===== config.mk =====
export PLATFORM = asap7
export DESIGN_NAME = usb4_clk_rst_seq
export DESIGN_NICKNAME = d
export VERILOG_FILES = /design/src/rtl/usb4_clk_pkg.sv /design/src/rtl/usb4_nco_ch.sv /design/src/rtl/usb4_clk_rst_seq.sv
export SDC_FILE = /design/constraint.sdc
export NUM_CORES = 1
export LEC_CHECK = 0
export ABC_AREA = 1
export BUFFER_PORTS_ARGS = -buffer_cell BUFx2_ASAP7_75t_R
export CORE_MARGIN = 0.5
export CORE_UTILIZATION = 50
export CORNER = BC
export DETAILED_ROUTE_END_ITERATION = 7
export GPL_TIMING_DRIVEN = 1
export PLACE_DENSITY = 0.68
export SYNTH_ARGS = -nofsm -noshare
export SYNTH_HDL_FRONTEND = slang
export SYNTH_SLANG_ARGS = --single-unit

===== constraint.sdc =====
# times in ps, capacitances in fF
create_clock -name local_clk -period 260 [get_ports local_clk]
set_input_delay 52 -clock local_clk [delete_from_list [all_inputs] [get_ports local_clk]]
set_output_delay 52 -clock local_clk [all_outputs]
set_load 10 [all_outputs]

===== src/rtl/usb4_clk_pkg.sv =====
// Shared types and constants for the USB4 clock-enable generator and reset sequencer.
// Default phase increments assume ACC_W=32 and an 80 GHz local_clk.
package usb4_clk_pkg;

  typedef enum logic [1:0] {
    HOLD    = 2'd0,
    RELEASE = 2'd1,
    RUN     = 2'd2
  } seq_state_t;

  // inc = rate / 80 GHz * 2**32
  localparam logic [31:0] GEN2_INC = 32'h2000_0000;
  localparam logic [31:0] GEN3_INC = 32'h4000_0000;
  localparam logic [31:0] GEN4_INC = 32'h8000_0000;
  localparam logic [31:0] SB_INC   = 32'h0000_D1B7;

  function automatic int CH_IDX_W(input int n);
    return (n > 1) ? $clog2(n) : 1;
  endfunction

endpackage


===== src/rtl/usb4_nco_ch.sv =====
// One fractional phase accumulator producing a registered carry tick.
// With USB4_PHASE_OUT_EN defined it also produces a divide-by-two phase output.
module usb4_nco_ch #(
  parameter int ACC_W = 32
) (
  input  logic             i_clk,
  input  logic             i_rst_n,
  input  logic             i_en,
  input  logic             i_clr,
  input  logic [ACC_W-1:0] i_inc,
  output logic             o_tick
`ifdef USB4_PHASE_OUT_EN
  ,
  output logic             o_phase
`endif
);

  logic [ACC_W-1:0] r_acc;
  logic             r_tick;
  logic [ACC_W:0]   w_sum;

  assign w_sum  = {1'b0, r_acc} + {1'b0, i_inc};
  assign o_tick = r_tick;

  // Clearing takes priority so a disabled channel restarts from phase zero.
  always_ff @(posedge i_clk or negedge i_rst_n) begin
    if (!i_rst_n) begin
      r_acc  <= {ACC_W{1'b0}};
      r_tick <= 1'b0;
    end else if (i_clr) begin
      r_acc  <= {ACC_W{1'b0}};
      r_tick <= 1'b0;
    end else if (i_en) begin
      r_acc  <= w_sum[ACC_W-1:0];
      r_tick <= w_sum[ACC_W];
    end else begin
      r_tick <= 1'b0;
    end
  end

`ifdef USB4_PHASE_OUT_EN
  logic r_phase;

  assign o_phase = r_phase;

  always_ff @(posedge i_clk or negedge i_rst_n) begin
    if (!i_rst_n) begin
      r_phase <= 1'b0;
    end else if (i_clr || !i_en) begin
      r_phase <= 1'b0;
    end else begin
      r_phase <= r_phase ^ w_sum[ACC_W];
    end
  end
`endif

endmodule


===== src/rtl/usb4_clk_rst_seq.sv =====
// USB4 multi-channel NCO tick generator with a sideband-paced reset release sequencer.
// Optional divided phase outputs are enabled by defining USB4_PHASE_OUT_EN.
module usb4_clk_rst_seq
  import usb4_clk_pkg::*;
#(
  parameter int NUM_CH     = 4,
  parameter int ACC_W      = 32,
  parameter int RST_CYCLES = 3,
  parameter int SB_CH      = 0,
  parameter int CNT_W      = 8
) (
  input  logic                          local_clk,
  input  logic                          rst,
  input  logic                          sw_rst,
  input  logic                          cfg_we,
  input  logic [CH_IDX_W(NUM_CH)-1:0]   cfg_ch,
  input  logic                          cfg_en,
  input  logic [ACC_W-1:0]              cfg_inc,
  output logic [NUM_CH-1:0]             tick_o,
  output logic [NUM_CH-1:0]             rst_n_o,
  output logic                          ready_o
`ifdef USB4_PHASE_OUT_EN
  ,
  output logic [NUM_CH-1:0]             phase_o
`endif
);

  localparam int                CW       = CH_IDX_W(NUM_CH);
  localparam logic [CW:0]       NUM_CH_L = (CW + 1)'(NUM_CH);
  localparam logic [CW-1:0]     IDX_LAST = CW'(NUM_CH - 1);
  localparam logic [CNT_W-1:0]  CNT_LAST = CNT_W'(RST_CYCLES - 1);

  logic [ACC_W-1:0]  r_inc [NUM_CH];
  logic [NUM_CH-1:0] r_en;
  logic [NUM_CH-1:0] w_clr;
  logic [NUM_CH-1:0] w_tick;
  logic              w_ch_ok;
  logic              w_sb_tick;

  seq_state_t        r_state;
  logic [CNT_W-1:0]  r_cnt;
  logic [CW-1:0]     r_idx;
  logic [NUM_CH-1:0] r_rst_n;
  logic              r_ready;

  assign w_ch_ok   = cfg_we && ({1'b0, cfg_ch} < NUM_CH_L);
  assign w_sb_tick = w_tick[SB_CH];
  assign tick_o    = w_tick;
  assign rst_n_o   = r_rst_n;
  assign ready_o   = r_ready;

  // Channel configuration registers; out-of-range channel writes are dropped.
  always_ff @(posedge local_clk or negedge rst) begin
    if (!rst) begin
      for (int i = 0; i < NUM_CH; i++) begin
        r_inc[i] <= {ACC_W{1'b0}};
      end
      r_en <= {NUM_CH{1'b0}};
    end else if (w_ch_ok) begin
      r_inc[cfg_ch] <= cfg_inc;
      r_en[cfg_ch]  <= cfg_en;
    end
  end

  for (genvar g = 0; g < NUM_CH; g++) begin : g_ch
    localparam logic [CW-1:0] CH_ID = CW'(g);

    assign w_clr[g] = w_ch_ok && (cfg_ch == CH_ID) && !cfg_en;

    usb4_nco_ch #(
      .ACC_W (ACC_W)
    ) u_nco (
      .i_clk   (local_clk),
      .i_rst_n (rst),
      .i_en    (r_en[g]),
      .i_clr   (w_clr[g]),
      .i_inc   (r_inc[g]),
      .o_tick  (w_tick[g])
`ifdef USB4_PHASE_OUT_EN
      ,
      .o_phase (phase_o[g])
`endif
    );
  end

  // Reset sequencer: hold for RST_CYCLES sideband ticks, then release one channel per tick.
  always_ff @(posedge local_clk or negedge rst) begin
    if (!rst) begin
      r_state <= HOLD;
      r_cnt   <= {CNT_W{1'b0}};
      r_idx   <= {CW{1'b0}};
      r_rst_n <= {NUM_CH{1'b0}};
      r_ready <= 1'b0;
    end else if (sw_rst) begin
      r_state <= HOLD;
      r_cnt   <= {CNT_W{1'b0}};
      r_idx   <= {CW{1'b0}};
      r_rst_n <= {NUM_CH{1'b0}};
      r_ready <= 1'b0;
    end else begin
      case (r_state)
        HOLD: begin
          r_rst_n <= {NUM_CH{1'b0}};
          r_ready <= 1'b0;
          if (w_sb_tick) begin
            r_cnt <= r_cnt + {{(CNT_W-1){1'b0}}, 1'b1};
            if (r_cnt == CNT_LAST) begin
              r_state <= RELEASE;
              r_idx   <= {CW{1'b0}};
            end
          end
        end
        RELEASE: begin
          r_ready <= 1'b0;
          if (w_sb_tick) begin
            r_rst_n[r_idx] <= 1'b1;
            if (r_idx == IDX_LAST) begin
              r_state <= RUN;
              r_ready <= 1'b1;
            end else begin
              r_idx <= r_idx + {{(CW-1){1'b0}}, 1'b1};
            end
          end
        end
        RUN: begin
          r_rst_n <= {NUM_CH{1'b1}};
          r_ready <= 1'b1;
        end
        default: begin
          r_state <= HOLD;
          r_cnt   <= {CNT_W{1'b0}};
          r_idx   <= {CW{1'b0}};
          r_rst_n <= {NUM_CH{1'b0}};
          r_ready <= 1'b0;
        end
      endcase
    end
  end

endmodule


# Word-level counts from Yosys, hierarchy flattened
# Index checks and enable logic that the tools add are counted.
[totals]
reg_bits = 281
out_inout_bits = 9
wordCells = 114
[op_classes]
mux = 46
n_reduce_logical = 22
add_sub_neg = 6
n_eq_ne = 14
n_lt_le_gt_ge = 6
n_bitwise = 2
[ops]
columns = ["op", "n"]
rows = [
  ["32-bit two-way mux", 9],
  ["32-bit by 32-bit adder with 33-bit output", 4],
  ["128-bit bitwise mux", 1],
  ["32-bit demux with 2-bit select", 1],
  ["2-bit two-way mux", 10],
  ["8-bit two-way mux", 2],
  ["8-bit one-hot mux with 2 select lines", 1],
  ["1-bit two-way mux", 13],
  ["2-bit one-hot mux with 3 select lines", 2],
  ["1-bit logical AND", 11],
  ["5-bit AND reduction", 2],
  ["3-bit != test (second input constant)", 3],
  ["8-bit by 1-bit adder with 8-bit output (second input constant)", 1],
  ["2-bit equality test (second input constant)", 4],
  ["8-bit by 2-bit equality test with 1-bit output (second input constant)", 1],
  ["4-bit two-way mux", 2],
  ["4-bit one-hot mux with 2 select lines", 1],
  ["2-bit nonzero test", 4],
  ["2-bit by 3-bit < comparator with 1-bit output (second input constant)", 2],
  ["3-bit by 2-bit != test with 1-bit output (second input constant)", 2],
  ["4-bit bitwise mux", 1],
  ["1-bit demux with 2-bit select", 2],
  ["2-bit by 1-bit equality test with 1-bit output (second input constant)", 2],
  ["2-bit by 1-bit greater-or-equal comparator with 1-bit output (second input constant)", 2],
  ["12 further kinds", 13],
]

# Longest topological paths before layout
# Gate-level depths: netlist (run 1).
[logic_depth]
ltp_word = 8
mapped_depth = 12
ltp_nobuf = 11

# By module
# A second synthesis (run 1) with hierarchy kept.
[hier_totals]
cells_unflattened = 3072
hier_area_um2 = 365.973
[by_module_without_submodules]
columns = ["mod", "instances", "area_each_um2", "seq_area_each_um2", "cells_each"]
rows = [
  ["usb4_nco_ch", 4, 66.383, 12.510, 590],
  ["usb4_clk_rst_seq", 1, 100.442, 56.483, 712],
]

# Worst setup path after synthesis (run 1)
# No wires, ideal clock.
[synth_timing]
path_type = "reg2reg"
startpoint = "register r_inc[97] (netlist bit)"
endpoint = "register g_ch[0].u_nco.r_acc[22]"
required_time_ps = 244.9
arrival_time_ps = 216.3
stages_incl_launch_ff = 12
period_less_slack_ps = 231.4
slack_ps = 28.6
setup_time_ps = 15.1
path_cell_list = "DFFASRHQNx1 -> INVx1 -> FAx1 -> INVx1 -> NAND2x1 -> NOR2x1 -> OAI21x1 -> NOR2x1 -> NOR2x1 -> OAI21x1 -> AND2x2 -> OAI21x1"
[synth_between]
elab_chain_len = 3
[synth_rtl]
columns = ["element", "line", "rtl"]
rows = [
  ["start: declaration", "usb4_clk_rst_seq.sv:33", "logic [ACC_W-1:0] r_inc [NUM_CH];"],
  ["start signal: indexed assignment", "usb4_clk_rst_seq.sv:56", "r_inc[i] <= {ACC_W{1'b0}};"],
  ["start signal: indexed assignment", "usb4_clk_rst_seq.sv:60", "r_inc[cfg_ch] <= cfg_inc;"],
  ["32-bit by 32-bit adder with 33-bit output", "usb4_nco_ch.sv:22", "assign w_sum = {1'b0, r_acc} + {1'b0, i_inc};"],
  ["32-bit two-way mux", "usb4_nco_ch.sv:33", "end else if (i_en) begin"],
  ["32-bit two-way mux", "usb4_nco_ch.sv:30", "end else if (i_clr) begin"],
  ["end signal: assignment", "usb4_nco_ch.sv:28", "r_acc <= {ACC_W{1'b0}};"],
  ["end signal: assignment", "usb4_nco_ch.sv:31", "r_acc <= {ACC_W{1'b0}};"],
  ["end signal: assignment", "usb4_nco_ch.sv:34", "r_acc <= w_sum[ACC_W-1:0];"],
  ["end: declaration", "usb4_nco_ch.sv:18", "logic [ACC_W-1:0] r_acc;"],
]
# Every way passes these cells. The select of a mux whose other input is x is not followed.
# A chain may end at the register's enable or synchronous reset.

# Worst setup path after layout (run 1)
[layout_timing]
startpoint = "register g_ch[2].u_nco.r_acc[0]"
endpoint = "register g_ch[2].u_nco.r_acc[22]"
[layout_between]
elab_chain_len = 3
[layout_rtl]
columns = ["element", "line"]
rows = [
  ["start: declaration", "usb4_nco_ch.sv:18"],
  ["start signal: assignment", "usb4_nco_ch.sv:28"],
  ["start signal: assignment", "usb4_nco_ch.sv:31"],
  ["start signal: assignment", "usb4_nco_ch.sv:34"],
  ["32-bit by 32-bit adder with 33-bit output", "usb4_nco_ch.sv:22"],
  ["32-bit two-way mux", "usb4_nco_ch.sv:33"],
  ["32-bit two-way mux", "usb4_nco_ch.sv:30"],
]
# Every way passes these cells. The select of a mux whose other input is x is not followed.

==> results by group, run 1 <==
STA
  • RSZ-0062 raised after global routing: false
  • Setup Viol. Count Final: 0
  • Fmax: 4.18 GHz
  • Slew Limit Fails: 0
  • Least-Margin Pin Slew: 154 ps
  • Minimum clock period: 239 ps
  • Tcrit/Tclk final: 0.920
  • Setup TNS: 0 ps
  • Setup Skew: 6.56 ps
  • Final Hold Viols: 0
  • Max-slew headroom: 0.518
  • Worst setup margin: 20.7 ps

Route
  • Post-route DRC: 0
  • WL final: 7.69 mm
  • Drt pass-1 iters: 4
  • WL/cell: 2.25 µm
  • Drt initial violations: 402
  • Routed via count: 24,946
  • DRT antenna net count: 0
  • Vias/cell: 7.29

Pwr
  • Power Dens Cells: 34,600 mW/mm²
  • Leakage: 209 nW
  • Sequential power share: 0.238
  • Maximum vdd drop: 0.00966 V
  • Switching Fraction: 0.517
  • Clock Power Share: 0.098
  • Psw: 6.93 mW
  • Combinational share of power: 0.664
  • Cell internal pwr: 6.48 mW

CTS
  • Number of post-CTS setup repair buffers: 0
  • Clock sinks: 281
  • Clock Tree Root: BUFx8
  • Post-CTS resize count: 0
  • Clk buf depth: 3
  • CTS buffer count: 18
  • Worst-Skew Late Latency: 68 ps
  • Clk slew on worst S/H paths: 17 ps
  • CTS tree: built
  • H-tree levels: 1

Floorplan
  • Initial core utilization: 0.503
  • DIE HEIGHT: 28.1 µm
  • Row count: 100
  • I/O pin cnt: 48
  • Core footprint: 730 µm²
  • Total die area: 791 µm²
  • DIE WIDTH: 28.1 µm

Synth
  • Area share of the largest cell type after synthesis: 0.290
  • Area leader, netlist: DFFASRHQNx1
  • Top-count cell post-synth: NOR2x1
  • Avg Inst Size Synth: 0.126 µm²
  • Netlist cell types: 37
  • #FFs+latches synth: 281
  • Post-Synthesis Cells: 2,929
  • Top post-synthesis cells by area: DFFASRHQNx1 (29%), NOR2x1 (12%), OAI21x1 (11%)
  • Synth Warn #: 1
  • Ys flop type: DFFASRHQNx1
  • Sequential share of the synthesized area: 0.290
  • Top post-synthesis cells by count: NOR2x1 (510), OAI21x1 (360), NAND2x1 (342)
  • Mapped cell area: 368 µm²
  • Async S/R FF share, synth: 1.00

Job
  • Total of max-cap violations: 0

Critical path
  • Crit path kind: flop to flop
  • Crit. End Element: flop
  • FF-to-FF setup slack: 21 ps
  • FF-to-FF path depth: 11
  • Critical Path Fanout Max: 4
  • Reg-to-Reg End: g_ch[2].u_nco.r_acc[22]
  • CP startpoint kind: flop
  • Reg-to-Reg Start: g_ch[2].u_nco.r_acc[0]
  • Req. time, crit path: 312 ps
  • Crit path DAT: 291 ps

Min path
  • Hold depth: 2
  • Min-Delay Path Class: primary input to flop
  • WHS Endpoint: r_inc[67]
  • Hold Startpoint: cfg_inc[3]

Cells and area
  • Final #Nets: 3,204
  • # fillers: 3,965
  • Diode count: 0
  • Design area: 388 µm²
  • Area delta synth->final: 5.48%
  • Final cell count without fillers: 3,421
  • Final core utilization: 0.531
  • Share of post-route cells with drive strength above 1: 0.212

Place
  • Routability cong.: 0.598
  • Area after DPL: 380 µm²
  • Port-buffer cells: 47
  • DP Wirelength: 5.94 mm
  • Place WS: 24.5 ps
  • DP Cell Count: 3,389

Global route
  • Grt ovf: 0
  • Global-route wire length before repair: 11.9 mm
  • Largest net degree at the start of global routing: 66
  • Gr usage total: 0.117
  • Vias in the first global route: 22,450

Outcome
  • Run status: complete, no violations
## placed cells by master (no fill, tap or decap), types with 7 or more instances in the layout
| cell type | count |
|---|---|
| DFFASRHQNx1 | 281 |
| BUFx16f | 16 |
| NAND2x2 | 59 |
| OAI22x1 | 49 |
| INVx2 | 41 |
| AO32x1 | 17 |
| NOR2x2 | 35 |
| AOI21x1 | 156 |
| BUFx3 | 33 |
| NOR2x1 | 508 |
| MAJx2 | 12 |
| BUFx6f | 14 |
| AO21x1 | 190 |
| XNOR2x2 | 97 |
| TIEHIx1 | 281 |
| INVx1 | 278 |
| AND2x2 | 86 |
| XOR2x2 | 108 |
| BUFx2 | 51 |
| OR2x2 | 62 |
| OAI21x1 | 360 |
| AND3x1 | 7 |
| OA21x2 | 41 |
| NAND2x1 | 342 |
## worst max-delay path, stage by stage (launching register included)
cell and delay [ps]:
DFFASRHQNx1 51, NOR2x1 20, FAx1 20, INVx1 12, NAND2x1 17, NOR2x1 11
OAI21x1 19, NOR2x1 20, NOR2x2 14, OAI21x1 10, AND2x2 18, OAI21x1 8
## area by class of cell
class                   count  area (µm²)  area share
well taps                 251        7.32      0.0189
clock buffers              23        6.21      0.0160
repair buffers             96        8.50      0.0219
clock inverters             6        1.01     0.00259
inverters                 320        14.6      0.0377
multi-input cells        2163         231       0.597
flip-flops and latches    281         107       0.275
tie cells                 281        12.3      0.0317
## logic make-up after synthesis
logic type / count (synthesis) / synth area share
AO/OA/AOI/OAI: 818 / 0.247
other: 1 / 0.000119
AND/OR/NAND/NOR: 1118 / 0.283
flip-flops: 281 / 0.290
adder cells (fa/ha/maj): 16 / 0.00650
XOR/XNOR: 211 / 0.0923
buffers and inverters: 484 / 0.0813
## flip-flops by register name (all words and copies together), names as in the netlist
signal and cells:
g_ch.u_nco.r_acc 128, r_inc 128, r_cnt 8, g_ch.u_nco.o_tick 4
r_en 4, rst_n_o 4, r_idx 2, r_state 2
ready_o 1
## metal layers
layer | track usage | wire [µm]
M4 | 0.0133 | 660
M3 | 0.252 | 3970
M2 | 0.287 | 2960
M7 | 0 | 0
M5 | 0.0129 | 104
M6 | 0 | 0
## metrics by stage
step,hold WS (ps),power (mW)
2_1_floorplan,35.1,11.5
3_3_place_gp,39.3,12.0
3_5_place_dp,39.7,12.1
4_1_cts,1.63,13.4
5_1_grt,0.441,13.9
6_report,3.97,13.4
## repair_timing
action | 4_1_cts | 5_1_grt
hold buffers | 3 | 0
endpoints found under the hold margin | 28 | 0
setup endpoints to repair | 0 | 0
## power groups by stage
stage / registers (mW) / clock network (mW) / logic (mW)
2_1_floorplan: 2.85 / 0 / 8.65
3_3_place_gp: 3.20 / 0 / 8.80
3_5_place_dp: 3.23 / 0 / 8.88
4_1_cts: 3.20 / 1.32 / 8.90
5_1_grt: 3.25 / 1.37 / 9.29
6_report: 3.19 / 1.31 / 8.91
## worst max path at each step
stage                           startpoint                       to  slack (ps)  depth (start not counted)
floorplan                        r_inc[97]  g_ch[0].u_nco.r_acc[22]          29                         11
global placement    g_ch[2].u_nco.r_acc[0]  g_ch[2].u_nco.r_acc[22]          27                         11
detailed placement  g_ch[2].u_nco.r_acc[0]  g_ch[2].u_nco.r_acc[24]          25                         11
CTS                 g_ch[2].u_nco.r_acc[0]  g_ch[2].u_nco.r_acc[22]          18                         11
global route        g_ch[2].u_nco.r_acc[0]  g_ch[2].u_nco.r_acc[22]          10                         11
finish              g_ch[2].u_nco.r_acc[0]  g_ch[2].u_nco.r_acc[22]          21                         11
Power figures use the tool's default switching activity.
==> run 2: changes to the inputs <==
--- a/config.mk
+++ b/config.mk
@@ -5,8 +5,8 @@
 export SDC_FILE = /design/constraint.sdc
 export NUM_CORES = 1
 export LEC_CHECK = 0
-export ABC_AREA = 1
 export BUFFER_PORTS_ARGS = -buffer_cell BUFx2_ASAP7_75t_R
+export CAP_MARGIN = 20
 export CORE_MARGIN = 0.5
 export CORE_UTILIZATION = 50
 export CORNER = BC
==> run 2 against run 1 <==
Against the previous run:
- clock-buffer cell count unchanged
- the flow now finishes with violations (negative setup slack)
- register-to-register slack worse by 39 ps
- sequential share of layout area down 0.49 points
- sequential cell count unchanged
- clock skew up 0.71 ps
- first-iteration DRC count up 52%
- critical path depth down 1
- wire length up 7.0%
- final cell count down 1.2%
- sequential power down 8.8%
- fmax down 14%
- die area down 6.6%
==> results by group, run 2 <==
Floorplan
  • Initial core utilization: 0.506
  • DIE WIDTH: 27.2 µm
  • I/O pin cnt: 48
  • Row count: 96
  • Core footprint: 676 µm²
  • DIE HEIGHT: 27.2 µm
  • Total die area: 738 µm²

STA
  • Setup Skew: 7.27 ps
  • Least-Margin Pin Slew: 147 ps
  • Worst setup margin: -18.0 ps
  • Setup Viol. Count Final: 70
  • Slew Limit Fails: 0
  • Final Hold Viols: 0
  • Minimum clock period: 278 ps
  • Final worst hold slack: 3.95 ps
  • Max-slew headroom: 0.541
  • RSZ-0062 raised after global routing: true
  • Fmax: 3.60 GHz
  • Setup TNS: -465 ps
  • Tcrit/Tclk final: 1.07

Pwr
  • Maximum vdd drop: 0.00949 V
  • Cell internal pwr: 7.85 mW
  • Sequential power share: 0.220
  • Psw: 5.40 mW
  • Leakage: 242 nW
  • Total power: 13.2 mW
  • Power Dens Cells: 33,600 mW/mm²
  • Clock Power Share: 0.102
  • Combinational share of power: 0.678
  • Switching Fraction: 0.408

Critical path
  • Crit path kind: flop to flop
  • CP startpoint kind: flop
  • Crit. End Element: flop
  • Req. time, crit path: 316 ps
  • Crit path DAT: 334 ps
  • Critical Path Fanout Max: 2

CTS
  • Worst-Skew Late Latency: 71 ps
  • Clock Tree Root: BUFx8
  • Clock sinks: 281
  • Clk slew on worst S/H paths: 17 ps
  • CTS tree: built
  • CTS buffer count: 18
  • H-tree levels: 1
  • Clk buf depth: 3

Synth
  • Top post-synthesis cells by area: DFFASRHQNx1 (31%), XOR2x2 (6.4%), AND2x2 (6.1%)
  • Compound-Gate Fraction of Synth Area: 0.219
  • Largest family of logic cells by synthesized area: simple AND/OR/NAND/NOR gates
  • Top post-synthesis cells by count: DFFASRHQNx1 (281), AND2x2 (238), AO21x1 (227)
  • Sequential share of the synthesized area: 0.311
  • Top-count cell post-synth: DFFASRHQNx1
  • Post-synthesis xor/xnor area fraction: 0.115
  • Adder-cell share of the synthesized area: 0.0365
  • Mapped cell area: 342 µm²
  • Area leader, netlist: DFFASRHQNx1
  • Area share of the largest cell type after synthesis: 0.311
  • Async S/R FF share, synth: 1.00
  • Post-synthesis simple-gate area fraction: 0.266
  • Avg Inst Size Synth: 0.133 µm²
  • Ys flop type: DFFASRHQNx1
  • Netlist cell types: 45
  • Synth Warn #: 1
  • Post-Synthesis Cells: 2,577
  • #FFs+latches synth: 281

Cells and area
  • Final cell count without fillers: 3,381
  • Biggest regs: g_ch.u_nco.r_acc x128, r_inc x128, r_cnt x8
  • Design area: 395 µm²
  • Share of post-route cells with drive strength above 1: 0.425
  • # fillers: 3,559
  • Final core utilization: 0.584
  • Sequential standard cell area: 107 µm²
  • Area delta synth->final: 15.3%
  • Multi-input logic area: 219 µm²
  • Diode count: 0
  • Commonest non-fill, non-tap cell in the layout: BUFx3
  • Commonest cells after routing, fill and taps aside: BUFx3 (321), DFFASRHQNx1 (281), TIEHIx1 (281)
  • Final #Nets: 3,171

Place
  • DP Cell Count: 3,307
  • Port-buffer cells: 47
  • Place WS: -20.7 ps
  • Routability cong.: 0.613
  • Area after DPL: 382 µm²
  • DP Wirelength: 6.28 mm

Route
  • WL final: 8.23 mm
  • WL/cell: 2.43 µm
  • Post-route DRC: 0
  • Routed via count: 26,051
  • DR WL M3: 4.21 mm
  • M4 routed WL: 856 µm
  • Drt initial violations: 613
  • Wl on M2: 2.98 mm
  • DRT antenna net count: 0
  • Drt pass-1 iters: 4
  • Vias/cell: 7.71

Global route
  • Global-route wire length before repair: 12.5 mm
  • Vias in the first global route: 23,393
  • Grt ovf: 0
  • Gr usage total: 0.132
  • Largest net degree at the start of global routing: 57

Outcome
  • Run status: finished, violations left
  • Failing checks: negative setup slack

Min path
  • Min-Delay Path Class: primary input to flop

Job
  • Total of max-cap violations: 0
==> run 2: changes by cell type after synthesis, sizes merged, moves of 95 or more <==
cell and delta:
INV -155, AND2 +148, NAND2 -229, NOR2 -383
OAI21 -263, AOI21 -117, OR3 +95
==> run 2: final timing paths <==
kind | start | slack, ps | depth (start not counted) | end
worst max-delay path | g_ch[3].u_nco.r_acc[0] | -18 | 10 | g_ch[3].u_nco.r_acc[24]
worst min-delay path | cfg_inc[5] | 4 | 2 | r_inc[101]
worst max register to register | g_ch[3].u_nco.r_acc[0] | -18 | 10 | g_ch[3].u_nco.r_acc[24]
worst min register to register | rst_n_o[0] | 40 | 1 | rst_n_o[0]
max in group asynchronous | rst | 171 | 4 | g_ch[1].u_nco.r_acc[11]
min in group asynchronous | rst | 10 | 3 | r_inc[89]
==> run 2: logic make-up after synthesis <==
group / after synthesis
xor+xnor: 246
flops: 281
fa+ha+maj: 93
simple gates: 995
buf+inv: 309
compound gates: 652
other cells: 1
==> run 2: power groups by stage <==
| stage | sequential [mW] | combinational (mW) | clock, mW |
|---|---|---|---|
| 2_1_floorplan | 2.82 | 7.40 | 0 |
| 3_3_place_gp | 2.92 | 8.64 | 0 |
| 3_5_place_dp | 2.94 | 8.73 | 0 |
| 4_1_cts | 2.91 | 8.87 | 1.37 |
| 5_1_grt | 2.95 | 9.28 | 1.42 |
| 6_report | 2.91 | 8.98 | 1.36 |
==> run 2: final cells by class <==
type	instances	share of cell area
Multi-Input combinational cell	1986	0.554
Timing Repair Buffer	395	0.0892
Inverter	165	0.0185
Clock buffer	23	0.0159
Sequential cell	281	0.270
Tie cell	281	0.0311
Tap cell	241	0.0178
Clock inverter	9	0.00332
==> run 2: timing repair <==
| action | in CTS | in global routing |
|---|---|---|
| pin swaps | 92 | 67 |
| resized for setup | 14 | 17 |
| hold buffers | 4 | 0 |
| setup endpoints to repair | 86 | 99 |
| setup buffers | 27 | 12 |
| endpoints found under the hold margin | 33 | 0 |
==> run 2: worst max-delay path: stages (launching register included) <==
cell	delay (ps)
DFFASRHQNx1	45
NOR2x1	14
FAx1	20
MAJx2	26
OA221x2	24
OR5x1	32
AOI211x1	15
AO221x1	29
XNOR2x2	29
AO221x1	23
OAI21x1	7
==> run 2: metal layers <==
metal | GRT usage | vias to the layer above | part of all wire
M7 | 0 | - | 0
M6 | 0 | 0 | 0
M5 | 0.0191 | 0 | 0.022
M4 | 0.0216 | 106 | 0.10
M3 | 0.282 | 1547 | 0.51
M2 | 0.321 | 14752 | 0.36
M1 | - | 9646 | -
==> run 3: changes to the inputs <==
--- a/config.mk
+++ b/config.mk
@@ -7,12 +7,14 @@
 export LEC_CHECK = 0
 export BUFFER_PORTS_ARGS = -buffer_cell BUFx2_ASAP7_75t_R
 export CAP_MARGIN = 20
+export CELL_PAD_IN_SITES_DETAIL_PLACEMENT = 1
+export CELL_PAD_IN_SITES_GLOBAL_PLACEMENT = 1
 export CORE_MARGIN = 0.5
 export CORE_UTILIZATION = 50
 export CORNER = BC
 export DETAILED_ROUTE_END_ITERATION = 7
 export GPL_TIMING_DRIVEN = 1
-export PLACE_DENSITY = 0.68
+export PLACE_DENSITY_LB_ADDON = 0.1
 export SYNTH_ARGS = -nofsm -noshare
 export SYNTH_HDL_FRONTEND = slang
 export SYNTH_SLANG_ARGS = --single-unit
==> run 3 against run 2 <==
Against the previous run:
- the run still ends with negative setup slack unresolved
- non-clock buffer count is 6 lower
- worst setup slack worse by 6.3 ps
- clock-buffer cell count stayed put
- first-iteration DRC count is 12% lower
- via count is 0.14% lower
- utilization is 0.065 points lower
- die area stayed put
- critical endpoint unchanged
==> results by group, run 3 (synthesized netlist as in run 2, its figures left out) <==
Cells and area
  • Diode count: 0
  • Share of post-route cells with drive strength above 1: 0.425
  • Area delta synth->final: 15.2%
  • Final #Nets: 3,165
  • Commonest non-fill, non-tap cell in the layout: BUFx3
  • Final cell count without fillers: 3,373
  • Commonest cells after routing, fill and taps aside: BUFx3 (311), DFFASRHQNx1 (281), TIEHIx1 (281)
  • Biggest regs: g_ch.u_nco.r_acc x128, r_inc x128, r_cnt x8

CTS
  • CTS tree: built
  • Clock Tree Root: BUFx8
  • Clk slew on worst S/H paths: 16 ps
  • H-tree levels: 1
  • CTS buffer count: 18
  • Clock sinks: 281
  • Clk buf depth: 3
  • Worst-Skew Late Latency: 70 ps

Floorplan
  • Total die area: 738 µm²
  • Core footprint: 676 µm²
  • DIE HEIGHT: 27.2 µm
  • Row count: 96
  • I/O pin cnt: 48
  • Initial core utilization: 0.506
  • DIE WIDTH: 27.2 µm

Global route
  • Grt ovf: 0
  • Gr usage total: 0.141
  • Vias in the first global route: 24,419
  • Largest net degree at the start of global routing: 54
  • Global-route wire length before repair: 13.3 mm

Critical path
  • CP startpoint kind: flop
  • Family with the most delay on the worst path: compound AO/OA/AOI/OAI gates
  • Slowest cell on the critical path: DFFASRHQNx1
  • Critical Path Fanout Max: 2
  • Slowest stage delay, CP: 46 ps
  • Critical Path Most Common Cell: AO221x1
  • Crit path kind: flop to flop
  • Buf+Inv Stages, Crit Path: 0
  • Req. time, crit path: 314 ps
  • Crit path DAT: 338 ps
  • Crit path cell chain: NOR2x1 -> FAx1 -> MAJx2 -> OA221x2 -> OR5x1 -> AOI211x1 -> AO221x1 -> XNOR2x2 -> AO221x1 -> OAI21x1
  • Crit. End Element: flop

Place
  • DP Wirelength: 6.66 mm
  • Port-buffer cells: 47
  • Place WS: -25.3 ps
  • Routability cong.: 0.596
  • DP Cell Count: 3,304

Route
  • Routed via count: 26,015
  • WL final: 8.73 mm
  • WL/cell: 2.59 µm
  • Drt initial violations: 542
  • Post-route DRC: 0
  • Drt pass-1 iters: 4
  • Vias/cell: 7.71
  • DRT antenna net count: 0

STA
  • RSZ-0062 raised after global routing: true
  • Tcrit/Tclk final: 1.09
  • Max-slew headroom: 0.673
  • Fmax: 3.52 GHz
  • Minimum clock period: 284 ps
  • Setup Viol. Count Final: 73
  • Slew Limit Fails: 0
  • Setup Skew: 7.19 ps
  • Worst setup margin: -24.3 ps
  • Least-Margin Pin Slew: 105 ps
  • Final Hold Viols: 0

Outcome
  • Failing checks: negative setup slack
  • Run status: finished, violations left

Pwr
  • Leakage: 242 nW
  • Maximum vdd drop: 0.00995 V
  • Power Dens Cells: 33,600 mW/mm²

Min path
  • Min-Delay Path Class: primary input to flop

Job
  • Total of max-cap violations: 0
-- run 3: cell types whose count changed in the layout (fill, tap and decap cells not counted), sizes merged --
cell     before  now
BUF         418  412
CKINVDC       2    0
-- run 3: worst register-to-register path, stage delays in order, from the launching register on --
cell and delay (ps):
DFFASRHQNx1 46, NOR2x1 15, FAx1 19, MAJx2 26, OA221x2 25, OR5x1 31
AOI211x1 18, AO221x1 29, XNOR2x2 29, AO221x1 23, OAI21x1 6
-- run 3: routing by layer --
metal,up-vias,global-route usage,share of wire,wire (µm)
M5,0,0.0162,0.015,132
M4,106,0.0264,0.089,774
M6,0,0,0,0
M1,9635,-,-,-
M3,1197,0.315,0.53,4650
M7,-,0,0,0
M2,15077,0.324,0.36,3180
-- run 3: repair_timing --
action	4_1_cts	5_1_grt
endpoints found under the hold margin	50	0
setup buffers	20	16
gates cloned	0	0
gates resized for setup	24	15
hold buffers	4	0
endpoints found under the setup margin	88	99
pin swaps	109	64
-- run 3: path summary, 6_finish.rpt --
check                                       startpoint  slack, ps                 endpoint  cells past startpoint
min in group asynchronous                          rst          7                r_inc[20]                      3
worst max register to register  g_ch[3].u_nco.r_acc[0]        -24  g_ch[3].u_nco.r_acc[24]                     10
worst max-delay path            g_ch[3].u_nco.r_acc[0]        -24  g_ch[3].u_nco.r_acc[24]                     10
max in group asynchronous                          rst        159     g_ch[2].u_nco.o_tick                      4
worst min register to register              rst_n_o[0]         41               rst_n_o[0]                      1
worst min-delay path                        cfg_inc[7]          5               r_inc[103]                      2
-- run 3: stage by stage --
| stage | power, mW | hold WS (ps) | TNS (ps) | utilization | cell area, µm² |
|---|---|---|---|---|---|
| 2_1_floorplan | 10.2 | 35.1 | -224 | - | 355 |
| 3_3_place_gp | 11.5 | 39.7 | -393 | 0.566 | 382 |
| 3_5_place_dp | 11.7 | 40.3 | -666 | 0.566 | 382 |
| 4_1_cts | 13.1 | 1.29 | -773 | 0.580 | 392 |
| 5_1_grt | 13.7 | 1.73 | -1170 | 0.583 | 394 |
| 6_report | 13.2 | 5.34 | -631 | 0.583 | 394 |
-- run 3: cell type report --
| type | instances | area, µm² |
|---|---|---|
| Tap cell | 241 | 7.03 |
| Inverter | 165 | 7.32 |
| Timing Repair Buffer | 389 | 34.9 |
| Sequential cell | 281 | 107 |
| Multi-Input combinational cell | 1986 | 219 |
| Clock buffer | 23 | 6.27 |
| Clock inverter | 7 | 0.598 |
| Fill cell | 5019 | 282 |
| Tie cell | 281 | 12.3 |
-- run 3: power breakdown --
part           switching (mW)  internal [mW]  total [mW]
Clock                   0.635          0.692        1.33
Sequential              0.691           2.21        2.90
Combinational            4.10           4.92        9.01
Total                    5.42           7.82        13.2
